`src/rtl/draw_cmd_sequencer.sv`:
```
// Command FIFO and issue sequencer for the draw rasteriser. END_FRAME commands
// wait for VGA blanking, pulse swap_buffer, and flip the back-buffer base address.
module draw_cmd_sequencer #(
  parameter int          COORD_WIDTH   = 16,
  parameter int          COLOUR_WIDTH  = 32,
  parameter int          DEPTH         = 8,
  parameter logic [31:0] BUFFER_A_ADDR = 32'h00000000,
  parameter logic [31:0] BUFFER_B_ADDR = 32'h0012C000,
  parameter logic [3:0]  OP_END_FRAME  = 4'hF
) (
  input  logic                      clock,
  input  logic                      reset,
  input  logic                      cmd_valid,
  output logic                      cmd_ready,
  input  logic [3:0]                cmd_opcode,
  input  logic [COORD_WIDTH-1:0]    cmd_ax,
  input  logic [COORD_WIDTH-1:0]    cmd_ay,
  input  logic [COORD_WIDTH-1:0]    cmd_bx,
  input  logic [COORD_WIDTH-1:0]    cmd_by,
  input  logic [COORD_WIDTH-1:0]    cmd_cx,
  input  logic [COORD_WIDTH-1:0]    cmd_cy,
  input  logic [COLOUR_WIDTH-1:0]   cmd_colour,
  output logic                      draw_en,
  input  logic                      draw_done,
  output logic [3:0]                opcode,
  output logic [COORD_WIDTH-1:0]    ax,
  output logic [COORD_WIDTH-1:0]    ay,
  output logic [COORD_WIDTH-1:0]    bx,
  output logic [COORD_WIDTH-1:0]    by,
  output logic [COORD_WIDTH-1:0]    cx,
  output logic [COORD_WIDTH-1:0]    cy,
  output logic [COLOUR_WIDTH-1:0]   colour,
  input  logic                      vga_blank_n,
  output logic                      swap_buffer,
  output logic [31:0]               buffer_addr,
  output logic [7:0]                frame_count,
  output logic [$clog2(DEPTH):0]    fifo_count,
  output logic                      busy
);

  localparam int AW   = $clog2(DEPTH);
  localparam int CNTW = AW + 1;
  localparam logic [CNTW-1:0] FULL_COUNT = CNTW'(DEPTH);

  localparam logic [2:0] S_IDLE       = 3'd0;
  localparam logic [2:0] S_ISSUE      = 3'd1;
  localparam logic [2:0] S_WAIT_DONE  = 3'd2;
  localparam logic [2:0] S_WAIT_BLANK = 3'd3;
  localparam logic [2:0] S_SWAP       = 3'd4;

  typedef struct packed {
    logic [3:0]              op;
    logic [COORD_WIDTH-1:0]  ax, ay, bx, by, cx, cy;
    logic [COLOUR_WIDTH-1:0] colour;
  } cmd_t;

  cmd_t            mem [DEPTH];
  cmd_t            in_cmd, head_cmd;
  cmd_t            ops_q, ops_d;
  logic [AW-1:0]   wr_ptr_q, wr_ptr_d, rd_ptr_q, rd_ptr_d;
  logic [CNTW-1:0] count_q, count_d;
  logic [2:0]      state_q, state_d;
  logic [31:0]     buffer_addr_q, buffer_addr_d;
  logic [7:0]      frame_count_q, frame_count_d;
  logic            push, pop;

  // No bypass when full: readiness depends only on the registered count.
  assign cmd_ready = (count_q < FULL_COUNT);
  assign push      = cmd_valid && cmd_ready;
  assign pop       = (state_q == S_IDLE) && (count_q != '0);
  assign in_cmd    = {cmd_opcode, cmd_ax, cmd_ay, cmd_bx, cmd_by, cmd_cx, cmd_cy, cmd_colour};
  assign head_cmd  = mem[rd_ptr_q];

  always_comb begin
    // NOTE: every signal gets a default first so no path leaves it unassigned (no latches).
    state_d       = state_q;
    ops_d         = ops_q;
    wr_ptr_d      = wr_ptr_q;
    rd_ptr_d      = rd_ptr_q;
    buffer_addr_d = buffer_addr_q;
    frame_count_d = frame_count_q;
    count_d       = count_q + CNTW'(push) - CNTW'(pop);

    if (push) wr_ptr_d = wr_ptr_q + AW'(1);
    if (pop)  rd_ptr_d = rd_ptr_q + AW'(1);

    case (state_q)
      S_IDLE: begin
        if (pop) begin
          if (head_cmd.op == OP_END_FRAME) begin
            state_d = S_WAIT_BLANK;
          end else begin
            ops_d   = head_cmd;
            state_d = S_ISSUE;
          end
        end
      end
      S_ISSUE:      state_d = S_WAIT_DONE;
      S_WAIT_DONE:  if (draw_done) state_d = S_IDLE;
      S_WAIT_BLANK: if (!vga_blank_n) state_d = S_SWAP;
      S_SWAP: begin
        buffer_addr_d = (buffer_addr_q == BUFFER_A_ADDR) ? BUFFER_B_ADDR : BUFFER_A_ADDR;
        frame_count_d = frame_count_q + 8'd1;
        state_d       = S_IDLE;
      end
      default:      state_d = S_IDLE;
    endcase
  end

  // NOTE: the storage array has no reset; pointers and count alone define which entries are valid.
  always_ff @(posedge clock) begin
    if (push) mem[wr_ptr_q] <= in_cmd;
  end

  // NOTE: sequential state uses non-blocking assignments so all flops update together.
  always_ff @(posedge clock or posedge reset) begin
    if (reset) begin
      state_q       <= S_IDLE;
      ops_q         <= '0;
      wr_ptr_q      <= '0;
      rd_ptr_q      <= '0;
      count_q       <= '0;
      buffer_addr_q <= BUFFER_B_ADDR;
      frame_count_q <= '0;
    end else begin
      state_q       <= state_d;
      ops_q         <= ops_d;
      wr_ptr_q      <= wr_ptr_d;
      rd_ptr_q      <= rd_ptr_d;
      count_q       <= count_d;
      buffer_addr_q <= buffer_addr_d;
      frame_count_q <= frame_count_d;
    end
  end

  assign draw_en     = (state_q == S_ISSUE);
  assign swap_buffer = (state_q == S_SWAP);
  assign opcode      = ops_q.op;
  assign ax          = ops_q.ax;
  assign ay          = ops_q.ay;
  assign bx          = ops_q.bx;
  assign by          = ops_q.by;
  assign cx          = ops_q.cx;
  assign cy          = ops_q.cy;
  assign colour      = ops_q.colour;
  assign buffer_addr = buffer_addr_q;
  assign frame_count = frame_count_q;
  assign fifo_count  = count_q;
  assign busy        = (state_q != S_IDLE) || (count_q != '0);

endmodule

```
`config.mk`:
```
export PLATFORM = ihp-sg13g2
export DESIGN_NAME = draw_cmd_sequencer
export DESIGN_NICKNAME = d
export VERILOG_FILES = /design/src/rtl/draw_cmd_sequencer.sv
export SDC_FILE = /design/constraint.sdc
export NUM_CORES = 1
export LEC_CHECK = 0
export ABC_AREA = 0
export BUFFER_PORTS_ARGS = -buffer_cell sg13g2_buf_1
export CELL_PAD_IN_SITES_DETAIL_PLACEMENT = 1
export CELL_PAD_IN_SITES_GLOBAL_PLACEMENT = 1
export CORE_UTILIZATION = 42
export CTS_BUF_LIST = sg13g2_buf_4
export DETAILED_ROUTE_END_ITERATION = 6
export PLACE_DENSITY = 0.75
export SYNTH_ARGS = -nofsm -noshare
export SYNTH_HDL_FRONTEND = slang
export SYNTH_SLANG_ARGS = --single-unit
export TNS_END_PERCENT = 20
```
`constraint.sdc`:
```
create_clock -name clock -period 9.3 [get_ports clock]
set_clock_uncertainty 0.05 [all_clocks]
set_input_delay 1.86 -clock clock [delete_from_list [all_inputs] [get_ports clock]]
set_output_delay 1.86 -clock clock [all_outputs]
set_load 0.02 [all_outputs]
```
==> results of run 1 <==
-- state kept, by name (all words and copies together), names as in the netlist --
register	count
mem	1056
colour	32
ax	16
ay	16
bx	16
by	16
cx	16
cy	16
frame_count	8
fifo_count	4
opcode	4
rd_ptr_q	3
state_q	3
wr_ptr_q	3
buffer_addr	1
-- report_power, final --
| group | internal [mW] | switching (mW) | total, mW |
|---|---|---|---|
| combinational | 3.18 | 1.83 | 5.01 |
| sequential | 10.2 | 0.778 | 10.9 |
| clock | 1.12 | 1.29 | 2.42 |
-- layer usage --
layer    GRT usage  vias to the layer above  wire (um)
Metal5           0                        -         50
Metal4  0.00007475                        6        816
Metal3      0.1463                      102      85020
Metal2      0.1801                    13080      88010
Metal1           -                    15360          -
-- synth_stat cells, types with 4 or more instances --
master	number	area [sq um]
a22oi_1	4	43.39
buf_1	203	1473
buf_16	69	3130
buf_2	27	244.9
buf_4	69	1002
buf_8	27	636.9
dfrbpq_1	1210	59280
inv_1	12	65.32
mux2_1	1314	23840
mux4_1	264	10060
nand2_1	7	50.80
nand2b_1	4	36.29
nand3_1	8	72.58
nor2_1	7	50.80
nor3_2	5	81.65
xnor2_1	13	188.7
xor2_1	5	72.58
-- cell families (layout without fill, tap and decap cells) --
logic type | Yosys count | count (layout) | share of synthesized area
xor+xnor | 18 | 18 | 0.002594
simple gates | 50 | 50 | 0.005315
mux | 1581 | 1581 | 0.3372
buf+inv | 408 | 993 | 0.06513
other cells | 2 | 1084 | 0.0001441
flops | 1210 | 1210 | 0.5886
compound gates | 10 | 10 | 0.0009714
-- per-stage QoR --
step	util	hold slack, ns	setup slack (ns)	instance area [sq um]	total power, mW
final	0.4655	0.2345	5.254	111000	18.37
after global routing	0.4655	0.2465	5.130	111000	19.21
after detailed placement	0.4461	0.2223	4.491	106400	16.12
after global placement	0.4461	0.2208	4.546	106400	15.99
after floorplan	-	0.2485	4.559	108600	15.13
after CTS	0.4655	0.2354	5.285	111000	18.51
-- worst paths after layout --
| kind | startpoint | to | slack [ns] | depth (start not counted) |
|---|---|---|---|---|
| max reg2reg | rd_ptr_q[0] | by[0] | 5.52 | 11 |
| min in group asynchronous | reset | frame_count[7] | 1.48 | 2 |
| min reg2reg | frame_count[7] | frame_count[7] | 0.23 | 1 |
| min | frame_count[7] | frame_count[7] | 0.23 | 1 |
| max in group asynchronous | reset | by[0] | 6.61 | 5 |
| max | cmd_valid | mem[1][55] | 5.25 | 10 |
-- critical path: cells and delay by family --
family                 cells  cell delay (ns)
multiplexers               1             0.21
AND/OR/NAND/NOR            3             0.94
buffers and inverters      6             1.53
-- area by class of cell --
cell class	instances	area, sq um	area share
Clock buffer	273	3963	0.03569
Clock inverter	110	658.6	0.005932
Inverter	13	72.58	0.0006537
Multi-Input combinational cell	1659	34850	0.3139
Sequential cell	1210	59280	0.5339
Tie cell	1084	7867	0.07086
Timing Repair Buffer	597	4333	0.03903
==> impl_metrics.py, run 1 <==
metrics = {
    "run_status": {
        "status": "finished with violations",
        "violations": "fanout limit",
    },
    "worst_hold_path": {
        "hp-class": "reg2reg",
    },
    "setup_path": {
        "crit_arrival_ns": 4.56,
        "cp_common_cell": "buf_1",
        "startpoint_type": "input pin",
        "path_max_fanout": 8,
        "cp-end-kind": "register",
        "critical-path-max-stage-delay_ns": 0.41,
        "required_ns": 9.81,
        "path_cells": "buf_1, nor2b_1, nand2_1, nor3_2, buf_1, buf_1, buf_1, buf_1, buf_1, mux2_1",
        "path_class": "in2reg",
        "critPathSlowestCell": "nor2b_1",
    },
    "run": {
        "maxCapViolCount": 0,
    },
    "clock_network": {
        "postCtsHoldBufs": 0,
        "cts_made_buffers": 266,
        "cts_max_path_buffers": 4,
        "clockRootBuffer": "buf_4",
        "clock_latency_ns": 0.69,
        "clkTransAtPathRegs_ns": 0.05,
        "cts_tree": "done",
        "cts.repair.resized": 0,
        "cts.sinks": 1210,
        "htreeDepth": 5,
        "cts_setup_buffers": 0,
    },
    "routing": {
        "vias": 28540,
        "drcViolationCount": 0,
        "drt_iter0_markers": 993,
        "drt-wirelength-per-cell_um": 35.16,
        "firstDrtPassIters": 4,
        "viasPerCell": 5.771,
        "ant_nets": 0,
        "wirelength_um": 173900,
    },
    "synthesis": {
        "synth_ff_type": "dfrbpq_1",
        "synth.avg_cell_area_sq_um": 30.71,
        "ys_seq_area_frac": 0.5886,
        "synth_cells": 3279,
        "synth-seq-cells": 1210,
        "yosysWarningCount": 1,
        "syn_area_sq_um": 100700,
        "synth_cell_types": 32,
    },
    "placement": {
        "hpwl_um": 130700,
        "placedCellCount": 4563,
        "port_buffers": 288,
        "place_congestion": 0.4881,
    },
    "timing": {
        "hold_violations": 0,
        "finalWorstPathRequiredPeriod_ns": 4.046,
        "setup-violations-final": 0,
        "worst_slew_pin_slew_ns": 0.5681,
        "fmax_mhz": 247.2,
        "maxSlewViolCount": 0,
        "grt_setup_unrepaired": "false",
        "fanout_violations": 1,
        "relSlewSlack": 0.7734,
        "fin_setup_tns_ns": 0,
        "fin_crit_sh": 0.4351,
    },
    "layout": {
        "final_common_cell": "mux2_1",
        "nNetsFinal": 4968,
        "drive_gt1_frac": 0.06308,
        "fillers": 14320,
        "final_cell_mix": "1,314 x mux2_1, 1,210 x dfrbpq_1, 1,056 x tiehi",
        "area_growth_pct": 10.25,
        "diodes": 0,
        "final-instance-count-excl-fill": 4946,
    },
    "global_routing": {
        "grt_pass1_vias": 33680,
        "grt_antenna_before_repair": 3,
        "grt_max_degree": 17,
        "grt_first_pass_wirelength_um": 261900,
        "grt-ovfl-total": 0,
        "grt_use_total": 0.08113,
    },
    "floorplan": {
        "die_y_um": 524.7,
        "die-area_sq_um": 275300,
        "rows": 129,
        "well_tap_count": 0,
        "die_w_um": 524.7,
        "core_sq_um": 238500,
        "start_util": 0.4222,
        "pin_count": 317,
    },
    "pwr": {
        "power.density_nw_per_um2": 165.4,
        "p_leak_nw": 8212,
        "ir_worst_vdd_uv": 2857,
    },
}
Power figures use the tool's default switching activity.
==> run 2, diff against run 1 <==
Settings changed: ABC_AREA 0 to 1, PLACE_DENSITY 0.75 to 0.83.
Clock period 9.3 ns to 3.6 ns, I/O delays scaled along.
==> run 2 against run 1 <==
Compared with the run above: the run still ends with fanout limit unresolved; synthesized area rose by 1.7%; register-to-register slack got worse by 4.6 ns; wire length rose by 37%; critical path depth rose by 5.
==> impl_metrics.py, run 2 <==
metrics = {
    "setup_path": {
        "path_max_fanout": 8,
        "critPathSlowestCell": "dfrbpq_1",
        "crit_arrival_ns": 3.20,
        "cp_common_cell": "buf_1",
        "required_ns": 4.12,
        "cp-end-kind": "register",
        "critPathBufInv": 9,
        "path_cells": "buf_1, buf_1, buf_2, buf_1, buf_1, buf_1, buf_1, buf_1, buf_1, o21ai_1, a21oi_1, nor3_1, nor2_1, nand3_1, nand2_1",
        "critical-path-max-stage-delay_ns": 0.33,
        "startpoint_type": "register",
        "path_delay_family": "buffers and inverters",
        "path_class": "reg2reg",
    },
    "floorplan": {
        "die_w_um": 528.8,
        "die-area_sq_um": 279600,
        "rows": 130,
        "die_y_um": 528.8,
        "well_tap_count": 0,
        "pin_count": 317,
        "core_sq_um": 242500,
        "start_util": 0.4223,
    },
    "clock_network": {
        "cts_setup_buffers": 0,
        "htreeDepth": 5,
        "clock_latency_ns": 0.69,
        "cts_made_buffers": 265,
        "clkTransAtPathRegs_ns": 0.05,
        "cts_max_path_buffers": 4,
        "cts.sinks": 1210,
        "clockRootBuffer": "buf_4",
        "cts_tree": "done",
    },
    "routing": {
        "firstDrtPassIters": 5,
        "drt_iter0_markers": 2160,
        "viasPerCell": 5.705,
        "drt-wirelength-per-cell_um": 29.19,
        "dr_wl_metal4_um": 5191,
        "ant_nets": 0,
        "vias": 46690,
        "wirelength_um": 238800,
        "wl_metal3_um": 105900,
        "drcViolationCount": 0,
        "wl_metal2_um": 127600,
    },
    "pwr": {
        "p_int_mw": 34.99,
        "power_switching_mw": 15.76,
        "finalPower_mw": 50.76,
        "power.density_nw_per_um2": 434.6,
        "p_leak_nw": 7522,
        "pwr-share-clk": 0.126,
        "ir_worst_vdd_uv": 8064,
        "p_sw_frac": 0.3105,
        "p_seq_frac": 0.567,
        "pwr-share-comb": 0.307,
    },
    "global_routing": {
        "grt_pass1_vias": 49530,
        "grt_first_pass_wirelength_um": 361400,
        "grt_use_total": 0.1076,
        "grt_max_degree": 17,
        "grt_antenna_before_repair": 1,
        "grt-ovfl-total": 0,
    },
    "synthesis": {
        "yosysWarningCount": 1,
        "synth.avg_cell_area_sq_um": 16.54,
        "synthSimpleGateAreaFrac": 0.1750,
        "synth_top_area_cell": "dfrbpq_1",
        "synth_compound_area_frac": 0.1614,
        "syn_area_sq_um": 102400,
        "synthMuxAreaShare": 0.0008859,
        "synth-seq-cells": 1210,
        "synth_commonest_cells": "1,210 x dfrbpq_1, 1,168 x nand2_1, 989 x o21ai_1",
        "synth_cell_types": 32,
        "ys_top_cells_by_area": "dfrbpq_1 58%, o21ai_1 8.8%, nand2_1 8.3%",
        "synth_ff_type": "dfrbpq_1",
        "synth_cells": 6192,
        "synth.top_cell.area_share": 0.5789,
        "synthXorXnorAreaFrac": 0.002268,
        "ys_seq_area_frac": 0.5789,
        "synth_comb_area_leader": "simple AND/OR/NAND/NOR gates",
        "yosysMostFrequentCell": "dfrbpq_1",
    },
    "timing": {
        "worst_slew_pin_slew_ns": 0.5244,
        "maxSlewViolCount": 0,
        "finalWorstSetupSlack_ns": 0.9244,
        "fanout_violations": 1,
        "finalWorstPathRequiredPeriod_ns": 2.676,
        "hold_ws_ns": 0.1698,
        "hold_violations": 0,
        "fin_setup_tns_ns": 0,
        "fin_crit_sh": 0.7432,
        "setup-violations-final": 0,
        "fmax_mhz": 373.7,
        "relSlewSlack": 0.7909,
        "grt_setup_unrepaired": "false",
    },
    "layout": {
        "multi_input_area_sq_um": 34770,
        "regArea_sq_um": 59280,
        "nNetsFinal": 8197,
        "final_cell_mix": "1,210 x dfrbpq_1, 1,168 x nand2_1, 1,056 x tiehi",
        "largest_reg_flops": 1056,
        "finalCoreUtilization": 0.4817,
        "fillers": 17040,
        "drive_gt1_frac": 0.05377,
        "area_growth_pct": 14.06,
        "largest-register": "mem",
        "diodes": 0,
        "final_common_cell": "dfrbpq_1",
    },
    "placement": {
        "place_congestion": 0.4916,
        "hpwl_um": 184600,
        "place_worst_setup_slack_ns": 0.9183,
        "port_buffers": 288,
    },
    "run_status": {
        "violations": "fanout limit",
        "status": "finished with violations",
    },
    "worst_hold_path": {
        "hp-class": "in2reg",
    },
    "run": {
        "maxCapViolCount": 0,
    },
}
run 2: changes by cell type after synthesis, sizes merged, moves of 68 or more:
cell / previous run / this run
nand2: 10 / 1247
a21oi: 3 / 582
nand2b: 4 / 94
nor2: 8 / 429
nand3: 8 / 160
inv: 13 / 427
buf: 395 / 518
nor2b: 1 / 183
mux2: 1317 / 5
mux4: 264 / 0
nor3: 6 / 111
a21o: 0 / 68
o21ai: 3 / 989
run 2: logic make-up (layout without fill, tap and decap cells):
kind of cell | Yosys count | after routing
AND/OR/NAND/NOR | 2266 | 2266
AO/OA/AOI/OAI | 1748 | 1748
flip-flops | 1210 | 1210
buffers and inverters | 945 | 1854
XOR/XNOR | 16 | 16
multiplexers | 5 | 5
other | 2 | 1084
run 2: worst reg2reg max path: stages (launching register included):
cell and delay, ns:
dfrbpq_1 0.33, buf_1 0.20, buf_1 0.19, buf_2 0.16
buf_1 0.19, buf_1 0.25, buf_1 0.18, buf_1 0.16
buf_1 0.19, buf_1 0.19, o21ai_1 0.10, a21oi_1 0.08
nor3_1 0.05, nor2_1 0.09, nand3_1 0.11, nand2_1 0.05
run 2: area by class of cell:
cell class / instances / area share
Clock buffer: 273 / 0.03393
Clock inverter: 117 / 0.006214
Inverter: 427 / 0.02024
Multi-Input combinational cell: 4035 / 0.2977
Sequential cell: 1210 / 0.5075
Tie cell: 1084 / 0.06736
Timing Repair Buffer: 1037 / 0.06708
run 2: path summary, 6_finish.rpt:
check | cells after the start | start | slack, ns | to
max reg2reg | 15 | rd_ptr_q[0] | 0.92 | cy[13]
min in group asynchronous | 3 | reset | 0.62 | ay[12]
max | 15 | rd_ptr_q[0] | 0.92 | cy[13]
min reg2reg | 2 | ax[7] | 0.24 | ax[7]
max in group asynchronous | 5 | reset | 2.23 | cx[3]
min | 3 | cmd_ax[12] | 0.17 | mem[5][124]
run 2: through the flow:
stage	cell area [sq um]	cells
3_5_place_dp	111800	7774
2_1_floorplan	110300	7274
5_1_grt	116800	8183
4_1_cts	116500	8164
3_3_place_gp	111800	7774
6_report	116800	8183
run 2: routing by layer:
layer   vias up   GRT usage  share of wire
Metal1    24100           -              -
Metal2    21900      0.2616           0.53
Metal3      678      0.1741           0.44
Metal4        8    0.002089          0.022
Metal5        -  0.00009670        0.00057
run 2: power groups by stage:
stage / combinational, mW / sequential (mW) / clock (mW)
final: 15.6 / 28.8 / 6.40
after global routing: 17.5 / 29.2 / 6.99
after CTS: 15.6 / 28.8 / 6.41
after detailed placement: 15.5 / 29.0 / 0
after global placement: 14.8 / 28.8 / 0
after floorplan: 10.8 / 28.7 / 0
run 2: what timing repair did:
item / CTS / global route
hold buffers: 0 / 19
hold endpoints to repair: 0 / 20
endpoints found under the setup margin: 0 / 0
resized for setup: 0 / 0
==> run 3, diff against run 2 <==
Settings changed: PLACE_DENSITY 0.83 to 0.8.
Clock period 3.6 ns to 2.65 ns, I/O delays scaled along.
==> run 3 against run 2 <==
Compared with the run above: the flow still finishes with violations (fanout limit); first-iteration DRC count rose by 9.4%; maximum frequency rose by 14%; clock power rose by 37%; utilization rose by 0.96 points; non-clock buffer count rose by 144; critical path type unchanged; critical endpoint unchanged; largest cell class unchanged; highest routed layer unchanged.
==> impl_metrics.py, run 3 (same netlist as run 2, synthesis figures left out) <==
metrics = {
    "setup_path": {
        "path_cells": "buf_1, buf_1, buf_1, buf_1, buf_1, buf_1, o21ai_1, a21oi_1, nor3_1, nor2_1, nand3_1, nand2_1",
        "cp-end-kind": "register",
        "path_class": "reg2reg",
        "path_delay_family": "buffers and inverters",
        "required_ns": 3.17,
        "critical-path-max-stage-delay_ns": 0.32,
        "critPathSlowestCell": "dfrbpq_1",
        "critPathBufInv": 6,
        "startpoint_type": "register",
        "crit_arrival_ns": 2.87,
        "cp_common_cell": "buf_1",
        "path_max_fanout": 8,
    },
    "floorplan": {
        "well_tap_count": 0,
        "rows": 130,
        "die_w_um": 528.8,
        "core_sq_um": 242500,
        "start_util": 0.4223,
        "pin_count": 317,
        "die-area_sq_um": 279600,
        "die_y_um": 528.8,
    },
    "placement": {
        "place_congestion": 0.4809,
        "placedCellCount": 7819,
        "place_worst_setup_slack_ns": 0.2449,
        "hpwl_um": 184200,
        "port_buffers": 288,
    },
    "layout": {
        "regArea_sq_um": 59280,
        "drive_gt1_frac": 0.05820,
        "final-instance-count-excl-fill": 8351,
        "finalCoreUtilization": 0.4913,
        "largest-register": "mem",
        "final_cell_mix": "1,210 x dfrbpq_1, 1,168 x nand2_1, 1,056 x tiehi",
        "fillers": 16990,
        "largest_reg_flops": 1056,
        "nNetsFinal": 8344,
        "multi_input_area_sq_um": 34770,
        "final_common_cell": "dfrbpq_1",
        "area_growth_pct": 16.34,
    },
    "routing": {
        "drt-wirelength-per-cell_um": 28.93,
        "vias": 47090,
        "drcViolationCount": 0,
        "firstDrtPassIters": 5,
        "wirelength_um": 241600,
        "ant_nets": 0,
        "drt_iter0_markers": 2362,
        "viasPerCell": 5.639,
    },
    "pwr": {
        "p_seq_frac": 0.563,
        "p_int_mw": 47.93,
        "power_switching_mw": 21.55,
        "pwr-share-comb": 0.311,
        "ir_worst_vdd_uv": 21510,
        "pwr-share-clk": 0.126,
        "p_sw_frac": 0.3101,
        "power.density_nw_per_um2": 583.2,
        "finalPower_mw": 69.48,
        "p_leak_nw": 7395,
    },
    "timing": {
        "worst_slew_pin_slew_ns": 0.4182,
        "fmax_mhz": 425.7,
        "relSlewSlack": 0.8332,
        "hold_violations": 0,
        "fin_crit_sh": 0.8865,
        "fanout_violations": 2,
        "maxSlewViolCount": 0,
        "fin_setup_tns_ns": 0,
        "finalWorstPathRequiredPeriod_ns": 2.349,
        "grt_setup_unrepaired": "false",
        "finalWorstSetupSlack_ns": 0.3008,
        "setup-violations-final": 0,
    },
    "global_routing": {
        "grt_antenna_before_repair": 5,
        "grt_first_pass_wirelength_um": 365500,
        "grt_use_total": 0.1094,
        "grt-ovfl-total": 0,
        "grt_max_degree": 17,
        "grt_pass1_vias": 50120,
    },
    "run": {
        "maxCapViolCount": 0,
    },
    "run_status": {
        "violations": "fanout limit",
        "status": "finished with violations",
    },
    "clock_network": {
        "clock_latency_ns": 0.72,
        "clockRootBuffer": "buf_4",
        "cts_tree": "done",
        "clkTransAtPathRegs_ns": 0.05,
        "cts_made_buffers": 268,
        "htreeDepth": 5,
        "cts_max_path_buffers": 4,
        "cts.sinks": 1210,
    },
    "worst_hold_path": {
        "hp-class": "in2reg",
    },
}
-- run 3: cell types whose count changed in the layout (fill, tap and decap cells not counted) --
| cell | previous run | this run |
|---|---|---|
| inv_2 | 34 | 39 |
| buf_1 | 984 | 983 |
| buf_2 | 22 | 48 |
| dlygate4sd3_1 | 19 | 118 |
| antennanp | 0 | 1 |
| buf_8 | 1 | 11 |
| buf_4 | 284 | 294 |
| inv_4 | 10 | 5 |
| inv_1 | 499 | 522 |
-- run 3: worst reg2reg max path, stage by stage, from the launching register on --
cell and delay [ns]:
dfrbpq_1 0.32, buf_1 0.21, buf_1 0.18, buf_1 0.29, buf_1 0.24, buf_1 0.20, buf_1 0.21, o21ai_1 0.11
a21oi_1 0.08, nor3_1 0.05, nor2_1 0.10, nand3_1 0.11, nand2_1 0.06
-- run 3: area by class of cell --
cell class | instances | area share
Tie cell | 1084 | 0.06604
Clock inverter | 140 | 0.006990
Inverter | 427 | 0.01984
Clock buffer | 273 | 0.03326
Multi-Input combinational cell | 4035 | 0.2918
Antenna cell | 1 | 0.00004569
Timing Repair Buffer | 1181 | 0.08445
Sequential cell | 1210 | 0.4975
-- run 3: path summary, 6_finish.rpt --
kind                              from              to  slack (ns)  cells past startpoint
max                        rd_ptr_q[0]          cy[13]        0.30                     12
min                          cmd_cy[8]      mem[5][40]        0.12                      3
max reg2reg                rd_ptr_q[0]          cy[13]        0.30                     12
min reg2reg                      bx[6]           bx[6]        0.24                      2
max in group asynchronous        reset  frame_count[5]        1.57                      5
min in group asynchronous        reset      colour[13]        0.29                      2
-- run 3: power groups by stage --
stage / combinational (mW) / clock (mW) / sequential, mW
floorplan: 14.7 / 0 / 39.0
global placement: 20.6 / 0 / 39.2
detailed placement: 21.4 / 0 / 39.5
CTS: 21.7 / 8.80 / 39.2
global route: 24.4 / 9.61 / 39.7
finish: 21.6 / 8.77 / 39.1
-- run 3: repair_timing --
action | in CTS | in global routing
hold buffers | 98 | 20
gates resized for setup | 0 | 0
setup buffers | 0 | 0
setup endpoints to repair | 0 | 1
endpoints found under the hold margin | 193 | 118
-- run 3: routing by layer --
| metal | GRT usage | vias to the layer above | wire length [um] |
|---|---|---|---|
| Metal5 | 0 | - | 32 |
| Metal4 | 0.002353 | 5 | 5060 |
| Metal3 | 0.1765 | 626 | 106800 |
| Metal2 | 0.2665 | 22060 | 129700 |
| Metal1 | - | 24400 | - |
-- run 3: through the flow --
step / hold WS [ns] / cell area, sq um
2_1_floorplan: 0.2157 / 110300
3_3_place_gp: 0.2215 / 112400
3_5_place_dp: 0.2278 / 112400
4_1_cts: 0.002031 / 118800
5_1_grt: 0.002416 / 119100
6_report: 0.1211 / 119100
